===== src/rtl/alu_arbiter.sv =====
// rtl/alu_arbiter.sv - two-requester arbiter in front of one shared combinational ALU
// Optional build macro ALU_ARB_FIXED_PRIO_EN: requester 0 always wins contention.
module alu_arbiter #(
  parameter int TAG_W = 2
) (
  input  logic             clk,
  input  logic             rst_n,
  input  logic             req0_valid,
  output logic             req0_ready,
  input  logic [2:0]       req0_op,
  input  logic [31:0]      req0_a,
  input  logic [31:0]      req0_b,
  input  logic [TAG_W-1:0] req0_tag,
  input  logic             req1_valid,
  output logic             req1_ready,
  input  logic [2:0]       req1_op,
  input  logic [31:0]      req1_a,
  input  logic [31:0]      req1_b,
  input  logic [TAG_W-1:0] req1_tag,
  output logic             rsp0_valid,
  input  logic             rsp0_ready,
  output logic [31:0]      rsp0_f,
  output logic [TAG_W-1:0] rsp0_tag,
  output logic             rsp1_valid,
  input  logic             rsp1_ready,
  output logic [31:0]      rsp1_f,
  output logic [TAG_W-1:0] rsp1_tag,
  output logic [2:0]       alu_op,
  output logic [31:0]      alu_a,
  output logic [31:0]      alu_b,
  input  logic [31:0]      alu_f
);

  // Opcode driven onto the idle ALU; the arbiter never interprets opcodes otherwise.
  localparam logic [2:0] ALU_ADD = 3'd0;

  // last_gnt_q = 1 means requester 1 won most recently, so requester 0 wins the next tie.
  logic             last_gnt_q, last_gnt_d;
  logic             rsp0_valid_q, rsp0_valid_d;
  logic             rsp1_valid_q, rsp1_valid_d;
  logic [31:0]      rsp0_f_q, rsp0_f_d;
  logic [31:0]      rsp1_f_q, rsp1_f_d;
  logic [TAG_W-1:0] rsp0_tag_q, rsp0_tag_d;
  logic [TAG_W-1:0] rsp1_tag_q, rsp1_tag_d;

  logic elig0, elig1, gnt0, gnt1, drain0, drain1;

  // Eligibility: a requester may go only if its response slot is free or emptying now.
  always_comb begin
    drain0 = rsp0_valid_q && rsp0_ready;
    drain1 = rsp1_valid_q && rsp1_ready;
    elig0  = req0_valid && (!rsp0_valid_q || rsp0_ready);
    elig1  = req1_valid && (!rsp1_valid_q || rsp1_ready);
`ifdef ALU_ARB_FIXED_PRIO_EN
    gnt0 = elig0;
    gnt1 = elig1 && !elig0;
`else
    if (elig0 && elig1) begin
      gnt0 = last_gnt_q;
      gnt1 = !last_gnt_q;
    end else begin
      gnt0 = elig0;
      gnt1 = elig1;
    end
`endif
  end

  // Ready is the grant itself, held low while reset is asserted.
  assign req0_ready = rst_n && gnt0;
  assign req1_ready = rst_n && gnt1;

  // Steer the granted operands to the shared ALU; idle drives a harmless add of zeros.
  always_comb begin
    alu_op = ALU_ADD;
    alu_a  = 32'd0;
    alu_b  = 32'd0;
    if (req0_ready) begin
      alu_op = req0_op;
      alu_a  = req0_a;
      alu_b  = req0_b;
    end else if (req1_ready) begin
      alu_op = req1_op;
      alu_a  = req1_a;
      alu_b  = req1_b;
    end
  end

  // Slot and pointer next state: refill wins over drain so back-to-back results have no bubble.
  always_comb begin
    last_gnt_d   = last_gnt_q;
    rsp0_valid_d = rsp0_valid_q;
    rsp0_f_d     = rsp0_f_q;
    rsp0_tag_d   = rsp0_tag_q;
    rsp1_valid_d = rsp1_valid_q;
    rsp1_f_d     = rsp1_f_q;
    rsp1_tag_d   = rsp1_tag_q;
    if (req0_ready) last_gnt_d = 1'b0;
    else if (req1_ready) last_gnt_d = 1'b1;
    if (req0_ready) begin
      rsp0_valid_d = 1'b1;
      rsp0_f_d     = alu_f;
      rsp0_tag_d   = req0_tag;
    end else if (drain0) begin
      rsp0_valid_d = 1'b0;
    end
    if (req1_ready) begin
      rsp1_valid_d = 1'b1;
      rsp1_f_d     = alu_f;
      rsp1_tag_d   = req1_tag;
    end else if (drain1) begin
      rsp1_valid_d = 1'b0;
    end
  end

  // State registers; reset discards any in-flight results.
  always_ff @(posedge clk or negedge rst_n) begin
    if (!rst_n) begin
      last_gnt_q   <= 1'b1;
      rsp0_valid_q <= 1'b0;
      rsp0_f_q     <= 32'd0;
      rsp0_tag_q   <= '0;
      rsp1_valid_q <= 1'b0;
      rsp1_f_q     <= 32'd0;
      rsp1_tag_q   <= '0;
    end else begin
      last_gnt_q   <= last_gnt_d;
      rsp0_valid_q <= rsp0_valid_d;
      rsp0_f_q     <= rsp0_f_d;
      rsp0_tag_q   <= rsp0_tag_d;
      rsp1_valid_q <= rsp1_valid_d;
      rsp1_f_q     <= rsp1_f_d;
      rsp1_tag_q   <= rsp1_tag_d;
    end
  end

  assign rsp0_valid = rsp0_valid_q;
  assign rsp0_f     = rsp0_f_q;
  assign rsp0_tag   = rsp0_tag_q;
  assign rsp1_valid = rsp1_valid_q;
  assign rsp1_f     = rsp1_f_q;
  assign rsp1_tag   = rsp1_tag_q;

endmodule


===== config.mk =====
export PLATFORM = ihp-sg13g2
export DESIGN_NAME = alu_arbiter
export DESIGN_NICKNAME = d
export VERILOG_FILES = /design/src/rtl/alu_arbiter.sv
export SDC_FILE = /design/constraint.sdc
export NUM_CORES = 1
export LEC_CHECK = 0
export ABC_AREA = 1
export BUFFER_PORTS_ARGS = -buffer_cell sg13g2_buf_2
export CORE_UTILIZATION = 45
export DETAILED_ROUTE_END_ITERATION = 8
export PLACE_DENSITY = 0.92
export SETUP_SLACK_MARGIN = 0.02
export SYNTH_ARGS = -nofsm -noshare
export SYNTH_HDL_FRONTEND = slang
export SYNTH_SLANG_ARGS = --single-unit
export TNS_END_PERCENT = 50

===== constraint.sdc =====
create_clock -name clk -period 0.9 [get_ports clk]
set_input_delay 0.09 -clock clk [delete_from_list [all_inputs] [get_ports clk]]
set_output_delay 0.09 -clock clk [all_outputs]
set_load 0.05 [all_outputs]

===== ihp-sg13g2_excerpts/config.mk =====
# Some lines of ihp-sg13g2/config.mk
# The design's config.mk overrides what is set with ?=.
export DONT_USE_CELLS += \
sg13g2_lgcp_1 \
sg13g2_sighold \
sg13g2_slgcp_1 \
sg13g2_dfrbp_2
export IO_PLACER_V ?= Metal2
export IO_PLACER_H ?= Metal3
export CORE_MARGIN ?= 17.5
export PLACE_DENSITY ?= 0.65
export MIN_ROUTING_LAYER    ?= Metal2
export MAX_ROUTING_LAYER    ?= Metal5

===== ihp-sg13g2_excerpts/tech.lef =====
# Some lines of ihp-sg13g2/lef/sg13g2_tech.lef
LAYER Metal2
  TYPE ROUTING ;
  DIRECTION VERTICAL ;
  PITCH 0.48 ;
  WIDTH 0.20 ;
END Metal2
LAYER Metal3
  TYPE ROUTING ;
  DIRECTION HORIZONTAL ;
  PITCH 0.42 ;
  WIDTH 0.20 ;
END Metal3
LAYER Metal4
  TYPE ROUTING ;
  DIRECTION VERTICAL ;
  PITCH 0.48 ;
  WIDTH 0.20 ;
END Metal4
LAYER Metal5
  TYPE ROUTING ;
  DIRECTION HORIZONTAL ;
  PITCH 0.42 ;
  WIDTH 0.20 ;
END Metal5
# Some lines of ihp-sg13g2/lef/sg13g2_stdcell.lef
SITE CoreSite
  CLASS CORE ;
  SIZE 0.48 BY 3.78 ;
END CoreSite

===== ihp-sg13g2_excerpts/setRC.tcl =====
# Some lines of ihp-sg13g2/setRC.tcl
# kohm/um and pF/um, for estimates until the routed wires are extracted.
set_layer_rc -layer Metal2 -resistance 2.53519E-03 -capacitance 1.69121E-04
set_layer_rc -layer Metal3 -resistance 1.54329E-03 -capacitance 1.82832E-04
set_layer_rc -layer Metal4 -resistance 6.31424E-04 -capacitance 1.66454E-04
set_layer_rc -layer Metal5 -resistance 6.84051E-04 -capacitance 8.57431E-05
set_wire_rc -signal -resistance 2.07259E-03 -capacitance 1.73072E-04
set_wire_rc -clock -resistance 2.48603E-03 -capacitance 1.44812E-04

===== ihp-sg13g2_excerpts/cells.lib =====
/* An excerpt, not the whole library; the values are those that the flow read. Cells: for some kinds
   of gate, the type with the most instances after synthesis (run 1). Some cells of the worst setup
   path after layout (run 1) are included. Delay tables are given for some arcs of that path, cut to
   the rows and columns near its slews and loads. Everything else is left out. */
/* ihp-sg13g2/lib/sg13g2_stdcell_typ_1p20V_25C.lib */
library (sg13g2_stdcell_typ_1p20V_25C) {
  delay_model : table_lookup;
  capacitive_load_unit (1,pf);
  leakage_power_unit : "1pW";
  time_unit : "1ns";
  voltage_unit : "1V";
  nom_temperature : 25;
  nom_voltage : 1.2;
  operating_conditions (sg13g2_stdcell_typ_1p20V_25C) {
    process : 1;
    temperature : 25;
    voltage : 1.2;
  }
  lu_table_template (TIMING_DELAY_7x7ds1) {
    variable_1 : input_net_transition;
    variable_2 : total_output_net_capacitance;
  }
  cell (sg13g2_buf_16) {
    area : 45.36;
    pin (X) {
      direction : "output";
      function : "A";
      timing () {
        related_pin : "A";
        timing_sense : positive_unate;
        timing_type : combinational;
        cell_rise (TIMING_DELAY_7x7ds1) {
          index_1 ("0.0186, 0.0966");
          index_2 ("0.001, 0.3744, 0.624");
          values ( \
            "0.0559696, 0.129942, 0.174003", \
            "0.09361, 0.168776, 0.212744" \
          );
        }
      }
    }
    pin (A) {
      direction : "input";
      capacitance : 0.0170499;
      rise_capacitance : 0.0173358;
      fall_capacitance : 0.016764;
    }
  }
  cell (sg13g2_buf_2) {
    area : 9.072;
    cell_leakage_power : 181.545;
    pin (X) {
      direction : "output";
      function : "A";
    }
    pin (A) {
      direction : "input";
      capacitance : 0.00261926;
      rise_capacitance : 0.002663;
      fall_capacitance : 0.00257552;
    }
  }
  cell (sg13g2_buf_8) {
    area : 23.5872;
    pin (X) {
      direction : "output";
      function : "A";
      timing () {
        related_pin : "A";
        timing_sense : positive_unate;
        timing_type : combinational;
        cell_rise (TIMING_DELAY_7x7ds1) {
          index_1 ("0.0186, 0.0966, 0.174");
          index_2 ("0.001, 0.1872");
          values ( \
            "0.0558704, 0.128711", \
            "0.0936785, 0.167695", \
            "0.118276, 0.194256" \
          );
        }
      }
    }
    pin (A) {
      direction : "input";
      capacitance : 0.00856578;
      rise_capacitance : 0.00870885;
      fall_capacitance : 0.00842272;
    }
  }
  cell (sg13g2_dfrbpq_1) {
    area : 48.9888;
    cell_leakage_power : 510.516;
    pin (Q) {
      direction : "output";
      function : "IQ";
    }
    pin (CLK) {
      direction : "input";
      capacitance : 0.00276968;
      rise_capacitance : 0.00296935;
      fall_capacitance : 0.00253673;
    }
    pin (D) {
      direction : "input";
      capacitance : 0.00141962;
      rise_capacitance : 0.00140953;
      fall_capacitance : 0.00142972;
    }
    pin (RESET_B) {
      direction : "input";
      capacitance : 0.00508666;
      rise_capacitance : 0.00509659;
      fall_capacitance : 0.00507838;
    }
    ff (IQ,IQN) {
      clear : "RESET_B'";
      clocked_on : "CLK";
      next_state : "D";
    }
  }
  cell (sg13g2_dfrbpq_2) {
    area : 50.8032;
    pin (Q) {
      direction : "output";
      function : "IQ";
      timing () {
        related_pin : "CLK";
        timing_sense : non_unate;
        timing_type : rising_edge;
        cell_fall (TIMING_DELAY_7x7ds1) {
          index_1 ("0.0186, 0.0966, 0.174");
          index_2 ("0.001, 0.0468, 0.078");
          values ( \
            "0.166796, 0.229169, 0.264228", \
            "0.204373, 0.266674, 0.301771", \
            "0.229688, 0.291984, 0.327085" \
          );
        }
      }
    }
    pin (CLK) {
      direction : "input";
      capacitance : 0.00277906;
      rise_capacitance : 0.00297907;
      fall_capacitance : 0.00254571;
    }
    pin (D) {
      direction : "input";
      capacitance : 0.00142328;
      rise_capacitance : 0.00141333;
      fall_capacitance : 0.00143324;
    }
    pin (RESET_B) {
      direction : "input";
      capacitance : 0.00513072;
      rise_capacitance : 0.00514108;
      fall_capacitance : 0.00512209;
    }
    ff (IQ,IQN) {
      clear : "RESET_B'";
      clocked_on : "CLK";
      next_state : "D";
    }
  }
  cell (sg13g2_inv_1) {
    area : 5.4432;
    cell_leakage_power : 63.0032;
    pin (Y) {
      direction : "output";
      function : "!(A)";
    }
    pin (A) {
      direction : "input";
      capacitance : 0.00286745;
      rise_capacitance : 0.0029192;
      fall_capacitance : 0.00281571;
    }
  }
  cell (sg13g2_inv_4) {
    area : 10.8864;
    pin (Y) {
      direction : "output";
      function : "!(A)";
      timing () {
        related_pin : "A";
        timing_sense : negative_unate;
        timing_type : combinational;
        cell_rise (TIMING_DELAY_7x7ds1) {
          index_1 ("0.0186, 0.0966, 0.174");
          index_2 ("0.001, 0.0936");
          values ( \
            "0.01671, 0.0844096", \
            "0.031066, 0.126824", \
            "0.0379709, 0.16034" \
          );
        }
      }
    }
    pin (A) {
      direction : "input";
      capacitance : 0.0112211;
      rise_capacitance : 0.0114223;
      fall_capacitance : 0.0110198;
    }
  }
  cell (sg13g2_nand2_1) {
    area : 7.2576;
    cell_leakage_power : 81.2456;
    pin (Y) {
      direction : "output";
      function : "!(A*B)";
    }
    pin (A) {
      direction : "input";
      capacitance : 0.00288593;
      rise_capacitance : 0.00292764;
      fall_capacitance : 0.00284422;
    }
    pin (B) {
      direction : "input";
      capacitance : 0.00297812;
      rise_capacitance : 0.00309603;
      fall_capacitance : 0.0028602;
    }
  }
  cell (sg13g2_nand2_2) {
    area : 10.8864;
    pin (Y) {
      direction : "output";
      function : "!(A*B)";
      timing () {
        related_pin : "B";
        timing_sense : negative_unate;
        timing_type : combinational;
        cell_rise (TIMING_DELAY_7x7ds1) {
          index_1 ("0.0966, 0.174");
          index_2 ("0.001, 0.0468");
          values ( \
            "0.0487727, 0.133504", \
            "0.0611994, 0.168046" \
          );
        }
      }
    }
    pin (A) {
      direction : "input";
      capacitance : 0.00559162;
      rise_capacitance : 0.00568422;
      fall_capacitance : 0.00549903;
    }
    pin (B) {
      direction : "input";
      capacitance : 0.00571313;
      rise_capacitance : 0.00595231;
      fall_capacitance : 0.00547395;
    }
  }
  cell (sg13g2_nor2_2) {
    area : 10.8864;
    pin (Y) {
      direction : "output";
      function : "!(A+B)";
      timing () {
        related_pin : "B";
        timing_sense : negative_unate;
        timing_type : combinational;
        cell_fall (TIMING_DELAY_7x7ds1) {
          index_1 ("0.0186, 0.0966");
          index_2 ("0.001, 0.0234, 0.039");
          values ( \
            "0.0197571, 0.0476104, 0.0650549", \
            "0.0386333, 0.0870498, 0.10944" \
          );
        }
      }
    }
    pin (A) {
      direction : "input";
      capacitance : 0.00580332;
      rise_capacitance : 0.0057576;
      fall_capacitance : 0.00584904;
    }
    pin (B) {
      direction : "input";
      capacitance : 0.00560432;
      rise_capacitance : 0.00575112;
      fall_capacitance : 0.00545751;
    }
  }
  cell (sg13g2_nor3_2) {
    area : 16.3296;
    pin (Y) {
      direction : "output";
      function : "!(A+B+C)";
      timing () {
        related_pin : "C";
        timing_sense : negative_unate;
        timing_type : combinational;
        cell_rise (TIMING_DELAY_7x7ds1) {
          index_1 ("0.0186, 0.0966");
          index_2 ("0.001, 0.0468");
          values ( \
            "0.0462979, 0.253526", \
            "0.0695274, 0.282839" \
          );
        }
      }
    }
    pin (A) {
      direction : "input";
      capacitance : 0.00575969;
      rise_capacitance : 0.00569391;
      fall_capacitance : 0.00582547;
    }
    pin (B) {
      direction : "input";
      capacitance : 0.0057518;
      rise_capacitance : 0.00575015;
      fall_capacitance : 0.00575344;
    }
    pin (C) {
      direction : "input";
      capacitance : 0.00557185;
      rise_capacitance : 0.00574315;
      fall_capacitance : 0.00540054;
    }
  }
}

== Word-level counts from Yosys, hierarchy flattened ==
Index checks and enable logic that the tools add are counted.

* Add/sub/neg operators: 0
* Multiply operators: 0
* Divide/modulo/power cells: 0
* Order comparisons: 0
* Eq/ne operators: 0
* Shift operators: 0
* Mux-type cells: 14
* Bitwise logic cells: 0
* Reductions and logical operators: 15

{| class="wikitable"
|+ Operator list
! operator !! number
|-
| 2-to-1 mux 32 bit || 4
|-
| 2-to-1 mux 1 bit || 8
|-
| logical AND 1 bit || 7
|-
| 2-to-1 mux 3 bit || 2
|-
| nonzero test 2 bit || 3
|-
| zero test 1 bit || 3
|-
| logical OR 1 bit || 2
|}

* Register bits: 71
* Bits in latches: 0
* Bits in writable memories: 0
* Memory bits (read-only): 0
* Input port bits: 176
* Output and inout port bits: 139
* Word-level logic and storage cells: 36
* Memories kept: 0

== Logic depth before layout (Yosys ltp) ==
Gate-level depths: netlist (run 1).

* Word-level depth: 8
* Depth in mapped cells: 9
* Gate-level depth less buffers: 6

== Worst setup path after synthesis (run 1) ==
Ideal clock, no wire load.

* Path type: reg-to-output
* Start: reg rsp1_valid_q, in the netlist rsp1_valid
* End: out alu_a[0]
* Arrival time: 1.008 ns
* Required time: 0.810 ns
* Path slack: -0.198 ns
* Stages on the path, launching flop included: 8
* Buffers on the path: 3
* Cells stage by stage: dfrbpq_1 -> nand2_1 -> nand3_1 -> buf_2 -> buf_8 -> buf_2 -> nand3_1 -> nand2_1

* Cells in the longest elaborated chain, start to end: 8
* Elaborated cells on any way between the ends: 10
* Classes of those cells: 4 x mux; 6 x reduce/logical

{| class="wikitable"
|+ RTL lines
! item !! RTL line !! source
|-
| from (decl) || 40 || <nowiki>logic rsp1_valid_q, rsp1_valid_d;</nowiki>
|-
| from (signal assigned) || 130 || <nowiki>rsp1_valid_q <= rsp1_valid_d;</nowiki>
|-
| zero test 1 bit * || 53 || <nowiki>elig1 = req1_valid && (!rsp1_valid_q || rsp1_ready);</nowiki>
|-
| logical OR 1 bit * || 53 ||
|-
| logical AND 1 bit * || 53 ||
|-
| logical AND 1 bit || 58 || <nowiki>if (elig0 && elig1) begin</nowiki>
|-
| 2-to-1 mux 1 bit || 58 ||
|-
| logical AND 1 bit || 70 || <nowiki>assign req1_ready = rst_n && gnt1;</nowiki>
|-
| 2-to-1 mux 32 bit || 81 || <nowiki>end else if (req1_ready) begin</nowiki>
|-
| 2-to-1 mux 32 bit * || 77 || <nowiki>if (req0_ready) begin</nowiki>
|-
| to (decl) || 29 || <nowiki>output logic [31:0] alu_a,</nowiki>
|}

Every way passes the cells marked *; elsewhere a longest branch is shown, timed or not.

== Worst setup path in the final report (run 1) ==
* Start: reg rsp0_valid_q, in the netlist rsp0_valid
* End: out alu_b[29]

* Cells in the longest elaborated chain, start to end: 8
* Elaborated cells on any way between the ends: 10
* Classes of those cells: 4 x mux; 6 x reduce/logical

{| class="wikitable"
|+ RTL lines
! item !! RTL line !! source
|-
| from (decl) || 39 || <nowiki>logic rsp0_valid_q, rsp0_valid_d;</nowiki>
|-
| from (signal assigned) || 127 || <nowiki>rsp0_valid_q <= rsp0_valid_d;</nowiki>
|-
| zero test 1 bit * || 52 || <nowiki>elig0 = req0_valid && (!rsp0_valid_q || rsp0_ready);</nowiki>
|-
| logical OR 1 bit * || 52 ||
|-
| logical AND 1 bit * || 52 ||
|-
| logical AND 1 bit || 58 ||
|-
| 2-to-1 mux 1 bit || 58 ||
|-
| logical AND 1 bit || 70 ||
|-
| 2-to-1 mux 32 bit || 81 ||
|-
| 2-to-1 mux 32 bit * || 77 ||
|-
| to (decl) || 30 || <nowiki>output logic [31:0] alu_b,</nowiki>
|}

Marks and branches as above.

== Use of the excerpt's cells after synthesis (run 1) ==
{| class="wikitable"
|+ Instances and area
! cell type !! number !! area (um^2)
|-
| nand2_1 || 208 || 1,509.6
|-
| dfrbpq_1 || 71 || 3,478.2
|-
| buf_2 || 33 || 299.4
|-
| inv_1 || 10 || 54.4
|-
| buf_8 || 6 || 141.5
|-
| nor3_2 || 2 || 32.7
|-
| nand2_2 || 1 || 10.9
|-
| types not in the excerpt (5) || 223 || 2,092.0
|-
| all cells || 554 || 7,618.7
|}

== Worst setup path after layout (run 1), arc by arc ==
Loads are pin plus wire capacitance. Wire resistance can move a delay away from a plain table lookup.

* Path type: reg-to-output
* Clock arrival at the launching flip-flop: 0.3358 ns

{| class="wikitable"
|+ Arc by arc
! cell type !! timing arc !! edge in and out !! input wire delay (ns) !! input transition (ns) !! fanout !! output load (pF) !! arc delay (ns)
|-
| dfrbpq_2 || CLK -> Q || rise -> fall || 0.0000 || 0.0357 || 3 || 0.0269 || 0.2102
|-
| inv_4 || A -> Y || fall -> rise || 0.0002 || 0.0537 || 1 || 0.0124 || 0.0330
|-
| nor2_2 || B -> Y || rise -> fall || 0.0002 || 0.0258 || 1 || 0.0127 || 0.0370
|-
| nor3_2 || C -> Y || fall -> rise || 0.0003 || 0.0346 || 2 || 0.0119 || 0.1007
|-
| buf_2 || A -> X || rise -> rise || 0.0002 || 0.1104 || 1 || 0.0151 || 0.1197
|-
| buf_8 || A -> X || rise -> rise || 0.0004 || 0.0441 || 2 || 0.0263 || 0.0780
|-
| buf_16 || A -> X || rise -> rise || 0.0007 || 0.0270 || 6 || 0.0850 || 0.0752
|-
| buf_16 || A -> X || rise -> rise || 0.0036 || 0.0345 || 6 || 0.0315 || 0.0696
|-
| nand3_1 || A -> Y || rise -> fall || 0.0006 || 0.0223 || 1 || 0.0160 || 0.1365
|-
| nand2_2 || B -> Y || fall -> rise || 0.0004 || 0.1502 || 1 || 0.0166 || 0.0913
|-
| buf_8 || A -> X || rise -> rise || 0.0004 || 0.0673 || 1 || 0.0624 || 0.1028
|}

* Arrival time: 1.3988 ns
* Required time: 0.8100 ns
* Path slack: -0.5888 ns

==> summary.md, run 1 <==
| Metric | Value |
|---|---|
| Critical path's largest stage delay | `210 ps` |
| CTS Sinks | `71` |
| Critical path class | `reg2out` |
| Mapped Area | `0.00762 sq mm` |
| Metal4 usage | `0.0193` |
| Slew HR | `0.891` |
| IR drop worst, VDD | `17.8 mV` |
| Routed wire length on Metal3 | `17,400 um` |
| Area Overhead vs Synth | `98.6%` |
| HPWL Detailed | `22,000 um` |
| CTS tree | `done` |
| TritonRoute pass-1 iters | `5` |
| Largest cells by area after synthesis | `dfrbpq_1 (46%), nand3_1 (24%), nand2_1 (20%)` |
| Worst setup SP type | `flip-flop` |
| Post-synthesis net count | `730` |
| Clock-pin slew on the worst setup and hold paths | `40 ps` |
| Worst hold path type | `in2reg` |
| R2r worst-path depth | `12` |
| Die height | `165 um` |
| Crit. End Element | `output pin` |
| H-Tree Depth | `4` |
| Design Power | `13.9 mW` |
| Mapped Cells | `554` |
| Root Driver | `buf_4` |
| Total CTS buffers | `17` |
| Area leader, netlist | `dfrbpq_1` |
| Warnings, synthesis | `1` |
| Routability cong. | `0.641` |
| Metal4 wire len | `4790 um` |
| Final period util | `1.65` |
| CP max-delay cell | `dfrbpq_2` |
| Number of I/O port buffers | `314` |
| Min-Delay Path Depth | `5` |
| Status | `complete, but fails checks` |
| Final core occ | `0.908` |
| Final Hold Viols | `0` |
| Min cycle time layout | `1490 ps` |
| Clk Latency, worst-skew pair | `350 ps` |
| Chip Width | `165 um` |
| Fmax | `0.672 GHz` |
| Worst Clk Skew | `10.6 ps` |
| Worst Hold Slack | `52.0 ps` |
| Final setup fails | `140` |
| Seq/Total Area, Yosys | `0.457` |
| Drt wl/cell | `39.5 um` |
| Syn_area_per_cell | `13.8 sq um` |
| Finished Cell Area | `0.0151 sq mm` |
| Top-area cell type share of the netlist area | `0.457` |
| Data required, critical path | `810 ps` |
| Post-DP Area | `0.0114 sq mm` |
| PwrDens | `918 mW/mm^2` |
| Synth Register Bits | `71` |
| Unrepaired setup endpoints after global routing | `yes` |
| Share of post-route cells with drive strength above 1 | `0.554` |
| Failing checks | `max-fanout violations, negative setup slack` |
| Unique masters post-synth | `12` |
| Detailed Route Iter0 Violations | `818` |
| Worst Path Max Fanout | `6` |
| Metal2 WL | `18,200 um` |
| Core region area | `0.0167 sq mm` |
| Metal2 usage | `0.436` |
| Via Count | `6,824` |
| # IOs | `315` |
| Largest net degree at the start of global routing | `17` |
| Number of global-route vias before repair | `6,260` |
| Pre-CTS setup slack | `-398 ps` |
| Initial antenna violation count | `0` |
| Actual slew at the worst max-slew pin | `273 ps` |
| Post-route DRC | `0` |
| Global route hottest layer | `Metal2` |
| Number of max-cap violations | `0` |
| CP delay by family, top | `buffers and inverters` |
| Total congestion overflow | `0` |
| # diodes | `0` |
| Initial Utilization | `0.457` |
| Gr usage total | `0.177` |
| Final WS setup | `-589 ps` |
| Core Rows | `34` |
| Routed wire length | `40,800 um` |
| ANT nets after route | `0` |
| Fin nets | `1,194` |
| Tap cell count | `0` |
| Pleak | `339 nW` |
| Metal3 GRT Util | `0.271` |
| Via density | `6.62` |
| First-pass GRT wire length | `51,400 um` |
| Worst path bufs/invs | `6` |
| Die footprint | `0.0273 sq mm` |
| Max-fanout violation count | `1` |
| Crit path depth | `10` |
| Cells along the critical path | `inv_4 > nor2_2 > nor3_2 > buf_2 > buf_8 > buf_16 > buf_16 > nand3_1 > nand2_2 > buf_8` |
| Arr. time, crit path | `1400 ps` |
| Worst-case clock buffer depth | `2` |
| Count of pins over their slew limit | `0` |
power by group:
| group | total (mW) | switching, mW | internal (mW) |
|---|---|---|---|
| clock | 2.50 | 1.05 | 1.45 |
| combinational | 5.77 | 3.49 | 2.27 |
| sequential | 5.63 | 0.388 | 5.24 |
| total | 13.9 | 4.94 | 8.96 |
cells in the mapped netlist, drive strengths merged:
cell type and instances:
nand2 209, nand3 204, dfrbpq 71, buf 54
inv 10, nor2 3, nor3 2, a21oi 1
final cells by class:
class / instances / area, sq um
Timing Repair Buffer: 499 / 7200
Sequential cell: 71 / 3480
Inverter: 10 / 79.8
Clock inverter: 9 / 49.0
Clock buffer: 23 / 435
Fill cell: 376 / 1530
Multi-Input combinational cell: 419 / 3880
per-stage QoR:
step / instances / setup TNS (ps)
6_report: 1031 / -54320
5_1_grt: 1031 / -64350
4_1_cts: 1020 / -39430
3_5_place_dp: 938 / -29820
3_3_place_gp: 937 / -22640
2_1_floorplan: 554 / -5270
worst paths after layout:
kind	startpoint	endpoint	slack, ps
worst max-delay path	rsp0_valid	alu_b[29]	-590
worst min-delay path	rsp1_ready	rsp1_valid	50
worst max register to register	rsp0_valid	rsp0_f[31]	-360
worst min register to register	rsp1_f[8]	rsp1_f[8]	300
max in group asynchronous	rst_n	rsp0_f[29]	150
min in group asynchronous	rst_n	rsp0_f[17]	70
registers in the layout, indices dropped and copies added (netlist names):
signal      cells
last_gnt_q      1
rsp0_f         32
rsp0_tag        2
rsp0_valid      1
rsp1_f         32
rsp1_tag        2
rsp1_valid      1
routing by layer:
metal   vias to the layer above  share of wire
Metal5                        -          0.010
Metal4                       55           0.12
Metal3                      629           0.43
Metal2                     3295           0.45
Metal1                     2845              -
logic make-up (layout without fill, tap and decap cells):
group,count (synthesis),in the layout,synth area share
simple gates,418,418,0.450
flops,71,71,0.457
buf+inv,64,541,0.0926
compound gates,1,1,0.00119
tightest hold or removal path, stage by stage:
cell and delay (ps):
buf_2 70, inv_1 40, nand2_2 40, buf_1 80, nand2_1 50
layout by cell type (no fill, tap or decap), drive strengths merged:
cell type	n
buf	485
nand2	209
nand3	204
dfrbpq	71
dlygate4sd3	37
inv	19
nor2	3
nor3	2
a21oi	1
timing repair:
| action | in CTS | in global routing |
|---|---|---|
| pin swaps | 50 | 38 |
| gates resized for setup | 228 | 104 |
| hold buffers | 37 | 0 |
| hold endpoints to repair | 69 | 0 |
| endpoints found under the setup margin | 140 | 141 |
| setup buffers | 13 | 13 |
Power figures use the tool's default switching activity.
==> inputs of run 2 (changes only) <==
- REMOVE_ABC_BUFFERS: not set -> 1
==> run 2 against run 1 <==
Effect of this change:
- the flow still finishes with violations (max-fanout violations, negative setup slack)
- core utilization up 0.99 points
- register-to-register slack worse by 50 ps
- critical path type unchanged
- final cell count is 0.68% higher
- global-route usage decreased by 0.77 points
- power decreased by 1.3%
- worst hold slack gained 8.4 ps
- critical endpoint is now alu_b[2]
==> summary.md, run 2 (synthesized netlist as in run 1, its figures left out) <==
| Metric | Value |
|---|---|
| Status | `complete, but fails checks` |
| Failing checks | `max-fanout violations, negative setup slack` |
| Post-DP Area | `0.0113 sq mm` |
| R2r worst-path depth | `13` |
| Data required, critical path | `810 ps` |
| Die footprint | `0.0273 sq mm` |
| Core Rows | `34` |
| Worst Hold Slack | `60.4 ps` |
| Pleak | `335 nW` |
| Clk Latency, worst-skew pair | `340 ps` |
| Critical path class | `reg2out` |
| Final WS setup | `-568 ps` |
| Most frequent cells in the layout | `buf_2 (272), nand3_1 (204), buf_8 (129), nand2_2 (118), nand2_1 (91)` |
| Worst hold path type | `in2reg` |
| Min cycle time layout | `1470 ps` |
| Detailed Route Iter0 Violations | `809` |
| Via density | `6.61` |
| Actual slew at the worst max-slew pin | `258 ps` |
| Flop2flop setup slack | `-410 ps` |
| Worst-case clock buffer depth | `2` |
| Post-route DRC | `0` |
| Largest net degree at the start of global routing | `17` |
| Min-delay src | `rsp1_ready` |
| Final period util | `1.63` |
| Number of max-cap violations | `0` |
| TritonRoute pass-1 iters | `5` |
| # IOs | `315` |
| Tap cell count | `0` |
| Fin nets | `1,207` |
| Min-Delay Path Depth | `5` |
| Slew HR | `0.897` |
| CTS tree | `done` |
| Root Driver | `buf_4` |
| ANT nets after route | `0` |
| Initial antenna violation count | `0` |
| PwrDens | `897 mW/mm^2` |
| Routed wire length | `40,200 um` |
| Crit. End Element | `output pin` |
| Total CTS buffers | `17` |
| Start point of the critical path | `rsp0_valid` |
| HPWL Detailed | `22,200 um` |
| Drt wl/cell | `38.7 um` |
| Total congestion overflow | `0` |
| Count of pins over their slew limit | `0` |
| IR drop worst, VDD | `17.0 mV` |
| # diodes | `0` |
| Hold EP | `rsp1_valid` |
| Pre-CTS setup slack | `-253 ps` |
| Share of post-route cells with drive strength above 1 | `0.548` |
| Routability cong. | `0.665` |
| Final Hold Viols | `0` |
| Number of global-route vias before repair | `6,239` |
| R2R Path End | `rsp0_f[26]` |
| Worst setup SP type | `flip-flop` |
| Core region area | `0.0167 sq mm` |
| Fmax | `0.681 GHz` |
| Arr. time, crit path | `1380 ps` |
| Commonest non-fill, non-tap cell in the layout | `buf_2` |
| Die height | `165 um` |
| Clock-pin slew on the worst setup and hold paths | `30 ps` |
| Number of I/O port buffers | `314` |
| Gr usage total | `0.169` |
| Max-fanout violation count | `1` |
| Chip Width | `165 um` |
| Initial Utilization | `0.457` |
| Worst R2R Start | `rsp0_valid` |
| Worst Path Max Fanout | `8` |
| Via Count | `6,857` |
| First-pass GRT wire length | `49,600 um` |
| Finished Cell Area | `0.0153 sq mm` |
| Final setup fails | `140` |
| Worst Clk Skew | `8.20 ps` |
| CTS Sinks | `71` |
| H-Tree Depth | `4` |
| Area Overhead vs Synth | `101%` |
| Unrepaired setup endpoints after global routing | `yes` |
run 2: changes by cell type in the layout (fill, tap and decap cells not counted):
cell,previous run,this run
a21oi_1,1,0
a21oi_2,0,1
buf_1,47,53
buf_16,21,25
buf_2,273,272
buf_4,15,14
dlygate4sd3_1,37,36
inv_2,1,3
inv_4,2,0
nand2_1,86,91
nand2_2,123,118
run 2: report_power, final:
group	total [mW]	internal (mW)	switching (mW)
Combinational	5.84	2.39	3.45
Sequential	5.59	5.24	0.348
Clock	2.30	1.37	0.925
run 2: routing by layer:
| layer | wire length, um | global-route usage | up-vias |
|---|---|---|---|
| Metal2 | 17800 | 0.416 | 3256 |
| Metal1 | - | - | 2864 |
| Metal5 | 302 | 0 | - |
| Metal4 | 5390 | 0.0203 | 36 |
| Metal3 | 16800 | 0.258 | 701 |
run 2: stage by stage:
stage               setup TNS [ps]  power (mW)  std cells  utilization
finish                      -54840        13.7       1038        0.918
floorplan                  -317500        7.95        500            -
global route                -64720        14.1       1038        0.918
global placement            -18060        9.73        938        0.680
detailed placement          -20240        9.84        940        0.680
CTS                         -47060        12.9       1021        0.849
run 2: repair_timing:
item                                    4_1_cts  5_1_grt
setup buffers                                20       19
pin swaps                                    47       50
resized for setup                           247      146
hold buffers                                 36        0
hold endpoints to repair                     68        0
endpoints found under the setup margin      140      142
run 2: worst max-delay path: stages, from the launching register on:
cell	delay, ps
dfrbpq_2	190
inv_2	30
nor2_2	30
nor3_2	140
buf_8	160
buf_16	90
buf_16	70
nand3_1	140
nand2_2	80
buf_8	100
run 2: final cells by class:
type	instances	area, sq um
fill	347	1360
sequential	71	3480
timing repair buffer	512	7430
multi-input combinational	419	3870
inverter	10	72.6
clock inverter	9	49.0
clock buffer	17	392
run 2: worst max-delay path by stage:
stage	endpoint	slack (ps)	depth (start not counted)
3_5_place_dp	alu_b[10]	-250	8
3_3_place_gp	alu_a[27]	-170	8
2_1_floorplan	req1_ready	-3000	4
5_1_grt	alu_a[8]	-660	9
6_report	alu_b[2]	-570	9
4_1_cts	alu_b[11]	-500	9
